`config.mk`:
```
export PLATFORM = asap7
export DESIGN_NAME = multi_click
export DESIGN_NICKNAME = d
export VERILOG_FILES = /design/src/rtl/multi_click.sv
export SDC_FILE = /design/constraint.sdc
export NUM_CORES = 1
export LEC_CHECK = 0
export BUFFER_PORTS_ARGS = -buffer_cell BUFx3_ASAP7_75t_R
export CAP_MARGIN = 20
export CORE_AREA = 1.5 1.5 13 8.7
export CORNER = TC
export DETAILED_ROUTE_END_ITERATION = 8
export DIE_AREA = 0 0 14.5 10.2
export REMOVE_ABC_BUFFERS = 1
export SYNTH_ARGS = -nofsm -noshare
export SYNTH_HDL_FRONTEND = slang
export SYNTH_SLANG_ARGS = --single-unit
export TNS_END_PERCENT = 5
```
`constraint.sdc`:
```
# times in ps, capacitances in fF
create_clock -name clk -period 230 [get_ports clk]
set_input_delay 0 -clock clk [delete_from_list [all_inputs] [get_ports clk]]
set_output_delay 0 -clock clk [all_outputs]
set_load 2 [all_outputs]
```
`src/rtl/multi_click.sv`:
```
`default_nettype none
// ============================================================================
// Module      : multi_click
// Description : Multi-channel push-button gesture detector. Each channel
//               synchronises and debounces a raw button, counts the clicks
//               of a burst and reports either a completed burst
//               (click_valid + click_count) or a long press (long_press).
//               Channels share no state.
//
// Ports       : clk          system clock, all logic on the rising edge
//               rst          asynchronous active-high reset
//               button       [CHANNELS] raw button levels, 1 = pressed
//               click_valid  [CHANNELS] one-cycle pulse, burst completed
//               long_press   [CHANNELS] one-cycle pulse, press held TMAX cycles
//               click_count  [CHANNELS*CNT_WIDTH] last reported count,
//                            channel i at [i*CNT_WIDTH +: CNT_WIDTH]
//               busy         [CHANNELS] channel gesture FSM not idle
//
// Revision    : 1.0  initial release
// ============================================================================
module multi_click #(
    parameter int CHANNELS        = 2,
    parameter int WAIT_WIDTH      = 4,
    parameter int DEBOUNCE_CYCLES = 2,
    parameter int CNT_WIDTH       = 2
) (
    input  logic                          clk,
    input  logic                          rst,
    input  logic [CHANNELS-1:0]           button,
    output logic [CHANNELS-1:0]           click_valid,
    output logic [CHANNELS-1:0]           long_press,
    output logic [CHANNELS*CNT_WIDTH-1:0] click_count,
    output logic [CHANNELS-1:0]           busy
);

    // Timer terminal value (TMAX) and click counter saturation value.
    localparam logic [WAIT_WIDTH-1:0] c_tmax = '1;
    localparam logic [CNT_WIDTH-1:0]  c_nmax = '1;

    // Gesture FSM encoding.
    localparam logic [1:0] c_st_idle  = 2'd0;
    localparam logic [1:0] c_st_press = 2'd1;
    localparam logic [1:0] c_st_hold  = 2'd2;
    localparam logic [1:0] c_st_gap   = 2'd3;

    generate
        for (genvar gi = 0; gi < CHANNELS; gi++) begin : g_chan

            // ------------------------------------------------------------
            // Two-flop synchroniser
            // ------------------------------------------------------------
            logic r_sync1;
            logic r_sync2;
            logic w_deb;

            always_ff @(posedge clk or posedge rst) begin
                if (rst) begin
                    r_sync1 <= 1'b0;
                    r_sync2 <= 1'b0;
                end else begin
                    r_sync1 <= button[gi];
                    r_sync2 <= r_sync1;
                end
            end

            // ------------------------------------------------------------
            // Debounce: the stored level follows the synchronised level
            // only after it has differed for DEBOUNCE_CYCLES consecutive
            // cycles. Any agreeing cycle restarts the count.
            // ------------------------------------------------------------
            if (DEBOUNCE_CYCLES == 0) begin : g_bypass
                assign w_deb = r_sync2;
            end else begin : g_debounce
                localparam int c_dw = $clog2(DEBOUNCE_CYCLES + 1);
                localparam logic [c_dw-1:0] c_last = c_dw'(DEBOUNCE_CYCLES - 1);

                logic [c_dw-1:0] r_cnt;
                logic            r_level;

                always_ff @(posedge clk or posedge rst) begin
                    if (rst) begin
                        r_cnt   <= '0;
                        r_level <= 1'b0;
                    end else if (r_sync2 == r_level) begin
                        r_cnt <= '0;
                    end else if (r_cnt == c_last) begin
                        // This cycle is the DEBOUNCE_CYCLES-th differing one.
                        r_level <= r_sync2;
                        r_cnt   <= '0;
                    end else begin
                        r_cnt <= r_cnt + 1'b1;
                    end
                end

                assign w_deb = r_level;
            end

            // ------------------------------------------------------------
            // Gesture FSM: one shared timer for press length and gap length
            // ------------------------------------------------------------
            logic [1:0]            r_state;
            logic [1:0]            w_state_nxt;
            logic [WAIT_WIDTH-1:0] r_t;
            logic [WAIT_WIDTH-1:0] w_t_nxt;
            logic [CNT_WIDTH-1:0]  r_n;
            logic [CNT_WIDTH-1:0]  w_n_nxt;
            logic [CNT_WIDTH-1:0]  r_last;
            logic                  w_click;
            logic                  w_long;

            always_ff @(posedge clk or posedge rst) begin
                if (rst) begin
                    r_state <= c_st_idle;
                    r_t     <= '0;
                    r_n     <= '0;
                end else begin
                    r_state <= w_state_nxt;
                    r_t     <= w_t_nxt;
                    r_n     <= w_n_nxt;
                end
            end

            // Pulses are decoded from the transition itself so that they
            // appear in the same cycle the timer expires; a level edge seen
            // in that cycle takes priority over the expiry.
            always_comb begin
                w_state_nxt = r_state;
                w_t_nxt     = r_t;
                w_n_nxt     = r_n;
                w_click     = 1'b0;
                w_long      = 1'b0;
                case (r_state)
                    c_st_idle: begin
                        if (w_deb) begin
                            w_state_nxt = c_st_press;
                            w_t_nxt     = '0;
                            w_n_nxt     = '0;
                        end
                    end
                    c_st_press: begin
                        if (!w_deb) begin
                            w_state_nxt = c_st_gap;
                            w_t_nxt     = '0;
                            w_n_nxt     = (r_n == c_nmax) ? r_n : r_n + 1'b1;
                        end else if (r_t == c_tmax) begin
                            w_state_nxt = c_st_hold;
                            w_long      = 1'b1;
                        end else begin
                            w_t_nxt = r_t + 1'b1;
                        end
                    end
                    c_st_hold: begin
                        // Timer frozen; wait for release, burst is dropped.
                        if (!w_deb) begin
                            w_state_nxt = c_st_idle;
                        end
                    end
                    c_st_gap: begin
                        if (w_deb) begin
                            w_state_nxt = c_st_press;
                            w_t_nxt     = '0;
                        end else if (r_t == c_tmax) begin
                            w_state_nxt = c_st_idle;
                            w_click     = 1'b1;
                        end else begin
                            w_t_nxt = r_t + 1'b1;
                        end
                    end
                    default: begin
                        w_state_nxt = c_st_idle;
                    end
                endcase
            end

            // Reported count: shows the live count during the pulse cycle
            // and holds it afterwards.
            always_ff @(posedge clk or posedge rst) begin
                if (rst) begin
                    r_last <= '0;
                end else if (w_click || w_long) begin
                    r_last <= r_n;
                end
            end

            assign click_valid[gi] = w_click;
            assign long_press[gi]  = w_long;
            assign busy[gi]        = (r_state != c_st_idle);
            assign click_count[gi*CNT_WIDTH +: CNT_WIDTH] =
                (w_click || w_long) ? r_n : r_last;
        end
    endgenerate

endmodule
`default_nettype wire
```
==> key figures, run 1 <==
Status
  • Status: complete, but fails checks
  • Failing checks: setup timing

Setup path
  • Reg2reg path depth: 5
  • CP Capture Point: click_count[0]
  • Worst flop-to-flop path startpoint: g_chan[0].r_t[1]
  • Worst reg2reg path endpoint: g_chan[0].r_state[1]
  • Worst EP arrival: between 200 and 300 ps
  • Reg2Reg Setup Slack: roughly 5.4 ps
  • Critical path launch point type: flip-flop
  • Crit path from: g_chan[0].r_t[0]
  • Nature of the critical path endpoint: output pin
  • Worst path required time: roughly 230 ps
  • Crit path max fanout: 5
  • WS Path Type: reg2out

Synthesis
  • Post-synth ARST share: 100%
  • Mean Syn Cell Area: ~0.15 µm²
  • Area leader, netlist: DFFASRHQNx1
  • Largest cells by area after synthesis: DFFASRHQNx1, OA21x2, AOI21x1, INVx1, NAND2x1
  • Number of synthesized register bits: 30
  • Synth unique cells: 31
  • Synth top area share: between 40% and 50%
  • Seq/Total Area, Yosys: about 50%
  • Mapped Cells: about 160
  • Yosys warnings: 1
  • Mapped Area: ~23 µm²
  • Synth Flop Type: DFFASRHQNx1

Timing
  • Fmax: just under 4000 MHz
  • Post-route worst setup slack: -26.5 ps
  • Final period util: 112%
  • Final Max Tran Viols: 0
  • Final worst path period need: about 260 ps
  • Clk_skew: ~2.6 ps
  • Worst relative slew slack: 69.1%
  • Final hold viol count: 0
  • Final setup viols: 8
  • Worst-Margin Slew: between 90 and 100 ps
  • RSZ-0062 raised after global routing: true

Placement
  • PortBufs: 13
  • Post-detail-place hpwl: between 200 and 300 µm
  • Post-Place Worst Slack: 13.4 ps
  • GP Congestion: roughly 0.50
  • Placed Area: 27.1 µm²

Power and ir drop
  • Design Power: 0.609 mW
  • P_leak: 22.5 nW
  • Pwr dens: around 21,000 mW/mm²
  • Max VDD drop: approximately 0.0045 V

Die
  • Initial Util: just under 30%
  • Die area: around 150 µm²
  • Chip width: about 15 µm
  • Row count: 26
  • Top Ports: 14
  • Chip Height: between 10 and 15 µm
  • Core ar.: 80.4 µm²

Detailed routing
  • Starting DRT DRC Count: 57
  • Routed wire length: 399 µm
  • Final antenna-violating net count: 0
  • Vias: around 1,600
  • Post-route DRC: 0
  • DR pass1 iterations: 3
  • WL/cell: approximately 1.5 µm
  • Vias per cell: between 5 and 6

Clock tree
  • CTS tree: built
  • TritonCTS Sinks: 30
  • Root cell of the clock tree: BUFx4
  • Htree depth: 2
  • Number of CTS-inserted buffers: 5
  • Worst-Skew Late Latency: approximately 54 ps
  • Clk buf depth: 2
  • CTS clock-pin slew for the worst setup and hold paths: roughly 20 ps

Job
  • Max_cap viols: 0

Global route
  • M4 Track Usage GR: 2.18%
  • Gr ovfl total: 0
  • Gr usage total: under 10%
  • GRT M2 Usage: under 10%
  • Global-route wire length before repair: between 600 and 700 µm
  • Grt peak-use layer: M2
  • Vias in the first global route: 1,406
  • M3 Track Usage GR: roughly 5.3%
  • Largest net degree at the start of global routing: 31

Final layout
  • Commonest non-fill, non-tap cells in the layout: DFFASRHQNx1, TIEHIx1, BUFx3, INVx1, OA21x2
  • Diodes inserted: 0
  • P&R area growth vs syn: 26.3%
  • Post-route cell area: approximately 30 µm²
  • Fraction of layout cells with a size suffix above 1: 38.3%
  • Final Net Count: roughly 230
  • Fill cells: approximately 380

Hold path
  • Min-Delay Path Class: in2async
power by group:
part | switching, mW | internal [mW]
registers | 0.0257 | 0.166
logic | 0.142 | 0.138
clock network | 0.0541 | 0.0825
total | 0.221 | 0.387
sequential cells by signal, indices dropped and copies added, names as in the netlist:
| signal | cells |
|---|---|
| g_chan.r_t | 8 |
| g_chan.g_debounce.r_cnt | 4 |
| g_chan.r_last | 4 |
| g_chan.r_n | 4 |
| g_chan.r_state | 4 |
| g_chan.g_debounce.r_level | 2 |
| g_chan.r_sync1 | 2 |
| g_chan.r_sync2 | 2 |
per-stage QoR:
step / hold WS (ps) / instances / setup TNS, ps / utilization [%]
after floorplan: -10.4 / 176 / 0 / -
after global placement: 4.06 / 252 / 0 / 33.7
after detailed placement: 4.14 / 252 / 0 / 33.7
after CTS: 10.1 / 273 / -165 / 36.4
after global routing: 10.2 / 274 / -227 / 36.5
final: 7.20 / 274 / -153 / 36.5
timing repair:
action | in CTS | in global routing
gates resized for setup | 5 | 0
setup buffers | 3 | 1
setup endpoints to repair | 8 | 9
pin swaps | 7 | 1
endpoints found under the hold margin | 32 | 0
hold buffers | 10 | 0
critical path: stages (launching register included):
cell and delay, ps:
DFFASRHQNx1 75, OR4x2 59, OA21x2 29, AOI21x1 15
BUFx3 23
synthesized netlist by cell type (2+ instances only):
| library cell | count |
|---|---|
| AND2x2 | 9 |
| AND3x1 | 9 |
| AO21x1 | 7 |
| AO32x1 | 2 |
| AOI21x1 | 8 |
| BUFx2 | 6 |
| BUFx3 | 2 |
| BUFx6f | 3 |
| DFFASRHQNx1 | 30 |
| INVx1 | 20 |
| NAND2x1 | 10 |
| NOR2x1 | 9 |
| OA211x2 | 4 |
| OA21x2 | 13 |
| OAI21x1 | 5 |
| OR2x2 | 3 |
| OR3x1 | 3 |
| XOR2x2 | 2 |
how the worst min path moves through the flow:
stage / startpoint / to / slack (ps) / depth (start not counted)
2_1_floorplan: button[0] / g_chan[0].r_sync1 / -10 / 0
3_3_place_gp: button[1] / g_chan[1].r_sync1 / 4 / 1
3_5_place_dp: button[1] / g_chan[1].r_sync1 / 4 / 1
4_1_cts: button[0] / g_chan[0].r_sync1 / 10 / 5
5_1_grt: button[1] / g_chan[1].r_sync1 / 10 / 5
6_report: rst / g_chan[1].r_sync1 / 7 / 5
layer usage:
layer | share of wire [%] | vias to the layer above | wire length (µm)
M1 | - | 613 | -
M2 | 51 | 888 | 203
M3 | 39 | 59 | 154
M4 | 8.5 | 8 | 34
M5 | 1.5 | 0 | 6
M6 | 0 | 0 | 0
M7 | 0 | - | 0
final cells by class:
class,count,area [µm²],share of cell area [%]
clock buffers,8,1.04,3.53
inverters,20,0.889,3.03
multi-input cells,96,9.97,34.0
flip-flops and latches,30,11.4,38.8
well taps,52,1.52,5.17
tie cells,30,1.31,4.47
repair buffers,38,3.24,11.0
cells by family after synthesis:
family / Yosys count / synth area share, %
DFF: 30 / 49.0
buffers and inverters: 31 / 8.29
xor gates and xnor gates: 4 / 2.82
and+or+nand+nor: 47 / 18.2
other: 1 / 0.188
AOI/OAI and AO/OA: 45 / 21.5
No activity file was read; power rests on OpenSTA's default activity.
==> run 2, diff against run 1 <==
--- a/config.mk
+++ b/config.mk
@@ -11,6 +11,7 @@
 export CORNER = TC
 export DETAILED_ROUTE_END_ITERATION = 8
 export DIE_AREA = 0 0 14.5 10.2
+export PLACE_DENSITY = 0.55
 export REMOVE_ABC_BUFFERS = 1
 export SYNTH_ARGS = -nofsm -noshare
 export SYNTH_HDL_FRONTEND = slang
==> key figures, run 2 (same netlist as run 1, synthesis figures left out) <==
Detailed routing
  • DR pass1 iterations: 2 (-1)
  • M3 wire len: 182 µm (+18%)
  • Vias: 1,647 (+5.0%)
  • Starting DRT DRC Count: 24 (-58%)
  • Vias per cell: 5.82 (+1.7%)
  • Wl on M2: 200 µm (-1.5%)
  • Routed wire length: 429 µm (+7.5%)
  • Final antenna-violating net count: 0 (unchanged)
  • Post-route DRC: 0 (unchanged)
  • M4 WL post-DR: 40 µm (+18%)
  • WL/cell: 1.52 µm (+4.1%)

Final layout
  • Commonest non-fill, non-tap cell in the layout: BUFx3
  • Final Core Density: 37.7% (+1.2 points)
  • Fill cells: 404 (+7.4%)
  • Fraction of layout cells with a size suffix above 1: 41.1% (+2.8 points)
  • P&R area growth vs syn: 30.6%
  • Biggest register: g_chan.r_t
  • Diodes inserted: 0 (unchanged)
  • Commonest non-fill, non-tap cells in the layout: BUFx3, DFFASRHQNx1, TIEHIx1, INVx1, OA21x2
  • Final Net Count: 234 (+4.0%)
  • Largest register FFs: 8 (unchanged)

Timing
  • Worst-Margin Slew: 98.8 ps (-0.0258 ps)
  • RSZ-0062 raised after global routing: true
  • Setup TNS: -129 ps (+24.1 ps)
  • Fmax: 3960 MHz (+1.7%)
  • Final Max Tran Viols: 0 (unchanged)
  • Clk_skew: 3.82 ps (+1.26 ps)
  • Final period util: 110% (-1.8 points)
  • Post-route worst setup slack: -22.3 ps (+4.18 ps)
  • Final hold viol count: 0 (unchanged)
  • Worst relative slew slack: 69.1% (about the same)
  • Final worst path period need: 252 ps (-4.18 ps)
  • Final setup viols: 8 (unchanged)

Die
  • Chip width: 14.5 µm (unchanged)
  • Chip Height: 10.2 µm (unchanged)
  • Die area: 148 µm² (unchanged)
  • Initial Util: 28.9% (unchanged)
  • Top Ports: 14 (unchanged)
  • Row count: 26 (unchanged)
  • Core ar.: 80.4 µm² (unchanged)

Setup path
  • Reg2Reg Setup Slack: 14 ps (+9 ps)
  • Critical path's most frequent cell: BUFx3
  • Critical path launch point type: flip-flop
  • Worst EP arrival: 252 ps (-4 ps)
  • WS Path Type: reg2out
  • Buffers & Inverters on Critical Path: 2 (+1)
  • Crit-path max cell delay: 65 ps (-10 ps)
  • CP delay by family, top: simple AND/OR/NAND/NOR gates
  • Critical path cell sequence: OR3x1 -> NOR2x2 -> BUFx3 -> AND3x1 -> BUFx3
  • Worst path required time: 230 ps (about the same)
  • Nature of the critical path endpoint: output pin
  • Slowest cell on crit path: DFFASRHQNx1
  • Crit path max fanout: 7 (+2)

Clock tree
  • Htree depth: 2 (unchanged)
  • Worst-Skew Late Latency: 55 ps (about the same)
  • CTS tree: built
  • Clk buf depth: 2 (unchanged)
  • CTS clock-pin slew for the worst setup and hold paths: 22 ps (+2 ps)
  • Number of CTS-inserted buffers: 5 (unchanged)
  • Root cell of the clock tree: BUFx4
  • TritonCTS Sinks: 30 (unchanged)

Power and ir drop
  • Pwr dens: 21,100 mW/mm² (+1.6%)
  • Design Power: 0.639 mW (+5.1%)
  • P_leak: 24.1 nW (+7.3%)
  • Max VDD drop: 0.00363 V (-19%)

Status
  • Failing checks: setup timing
  • Status: complete, but fails checks

Hold path
  • Min-Delay Path Class: in2async

Global route
  • Largest net degree at the start of global routing: 31 (unchanged)
  • Gr usage total: 3.71% (+0.096 points)
  • Gr ovfl total: 0 (unchanged)
  • Global-route wire length before repair: 673 µm (+0.60%)
  • Vias in the first global route: 1,402 (-0.28%)

Placement
  • GP Congestion: 0.501 (+0.46%)
  • Post-detail-place hpwl: 297 µm (+1.5%)
  • PortBufs: 13 (unchanged)

Job
  • Max_cap viols: 0 (unchanged)
==> run 2: cell types whose count changed in the layout (fill, tap and decap cells not counted), sizes merged <==
cell,change
BUF,+8
INV,+1
==> run 2: report_power, final <==
group          internal, mW  leakage, nW  switching, mW
clock                0.0738         1.24         0.0579
sequential            0.166         5.10         0.0228
combinational         0.164         17.8          0.155
total                 0.404         24.1          0.235
==> run 2: worst paths after layout <==
check                                   from              endpoint  cells after the start
min in group clk                   button[0]     g_chan[0].r_sync1                      5
setup / recovery            g_chan[1].r_t[2]        click_valid[1]                      5
hold / removal                           rst     g_chan[0].r_sync1                      5
setup reg to reg            g_chan[0].r_t[2]  g_chan[0].r_state[1]                      5
max in group asynchronous                rst      g_chan[0].r_t[1]                      5
hold reg to reg            g_chan[0].r_sync1     g_chan[0].r_sync2                      1
==> run 2: tightest hold or removal path, delay by kind of cell <==
kind / cells / cell delay, ps
buf+inv: 5 / 96
==> run 2: metrics by stage <==
stage,worst slack [ps],cells,cell area [µm²],hold WS (ps)
after global routing,-30.6,283,30.3,7.66
after floorplan,3.09,176,23.4,-10.4
after detailed placement,16.0,254,27.2,4.13
final,-22.3,283,30.3,4.88
after CTS,-25.1,279,29.7,8.23
after global placement,18.0,254,27.2,4.05
==> run 2: per-layer routing <==
metal / share of wire [%] / global-route usage, %
M4: 9.3 / 2.12
M3: 42 / 6.03
M5: 1.2 / 0.876
M7: 0 / 0
M6: 0 / 0
M2: 47 / 9.18
==> run 2: final cells by class <==
| class | count | area [µm²] | area share, % |
|---|---|---|---|
| inverters | 20 | 0.904 | 2.98 |
| clock inverters | 1 | 0.0875 | 0.288 |
| clock buffers | 7 | 0.889 | 2.93 |
| well taps | 52 | 1.52 | 5.00 |
| tie cells | 30 | 1.31 | 4.33 |
| multi-input cells | 96 | 10.1 | 33.4 |
| repair buffers | 47 | 4.11 | 13.6 |
| flip-flops and latches | 30 | 11.4 | 37.5 |
==> run 2: what timing repair did <==
item | in CTS | in global routing
hold endpoints to repair | 32 | 0
setup buffers | 7 | 4
pin swaps | 5 | 9
cloned | 0 | 0
setup endpoints to repair | 8 | 8
hold buffers | 10 | 0
resized for setup | 4 | 7
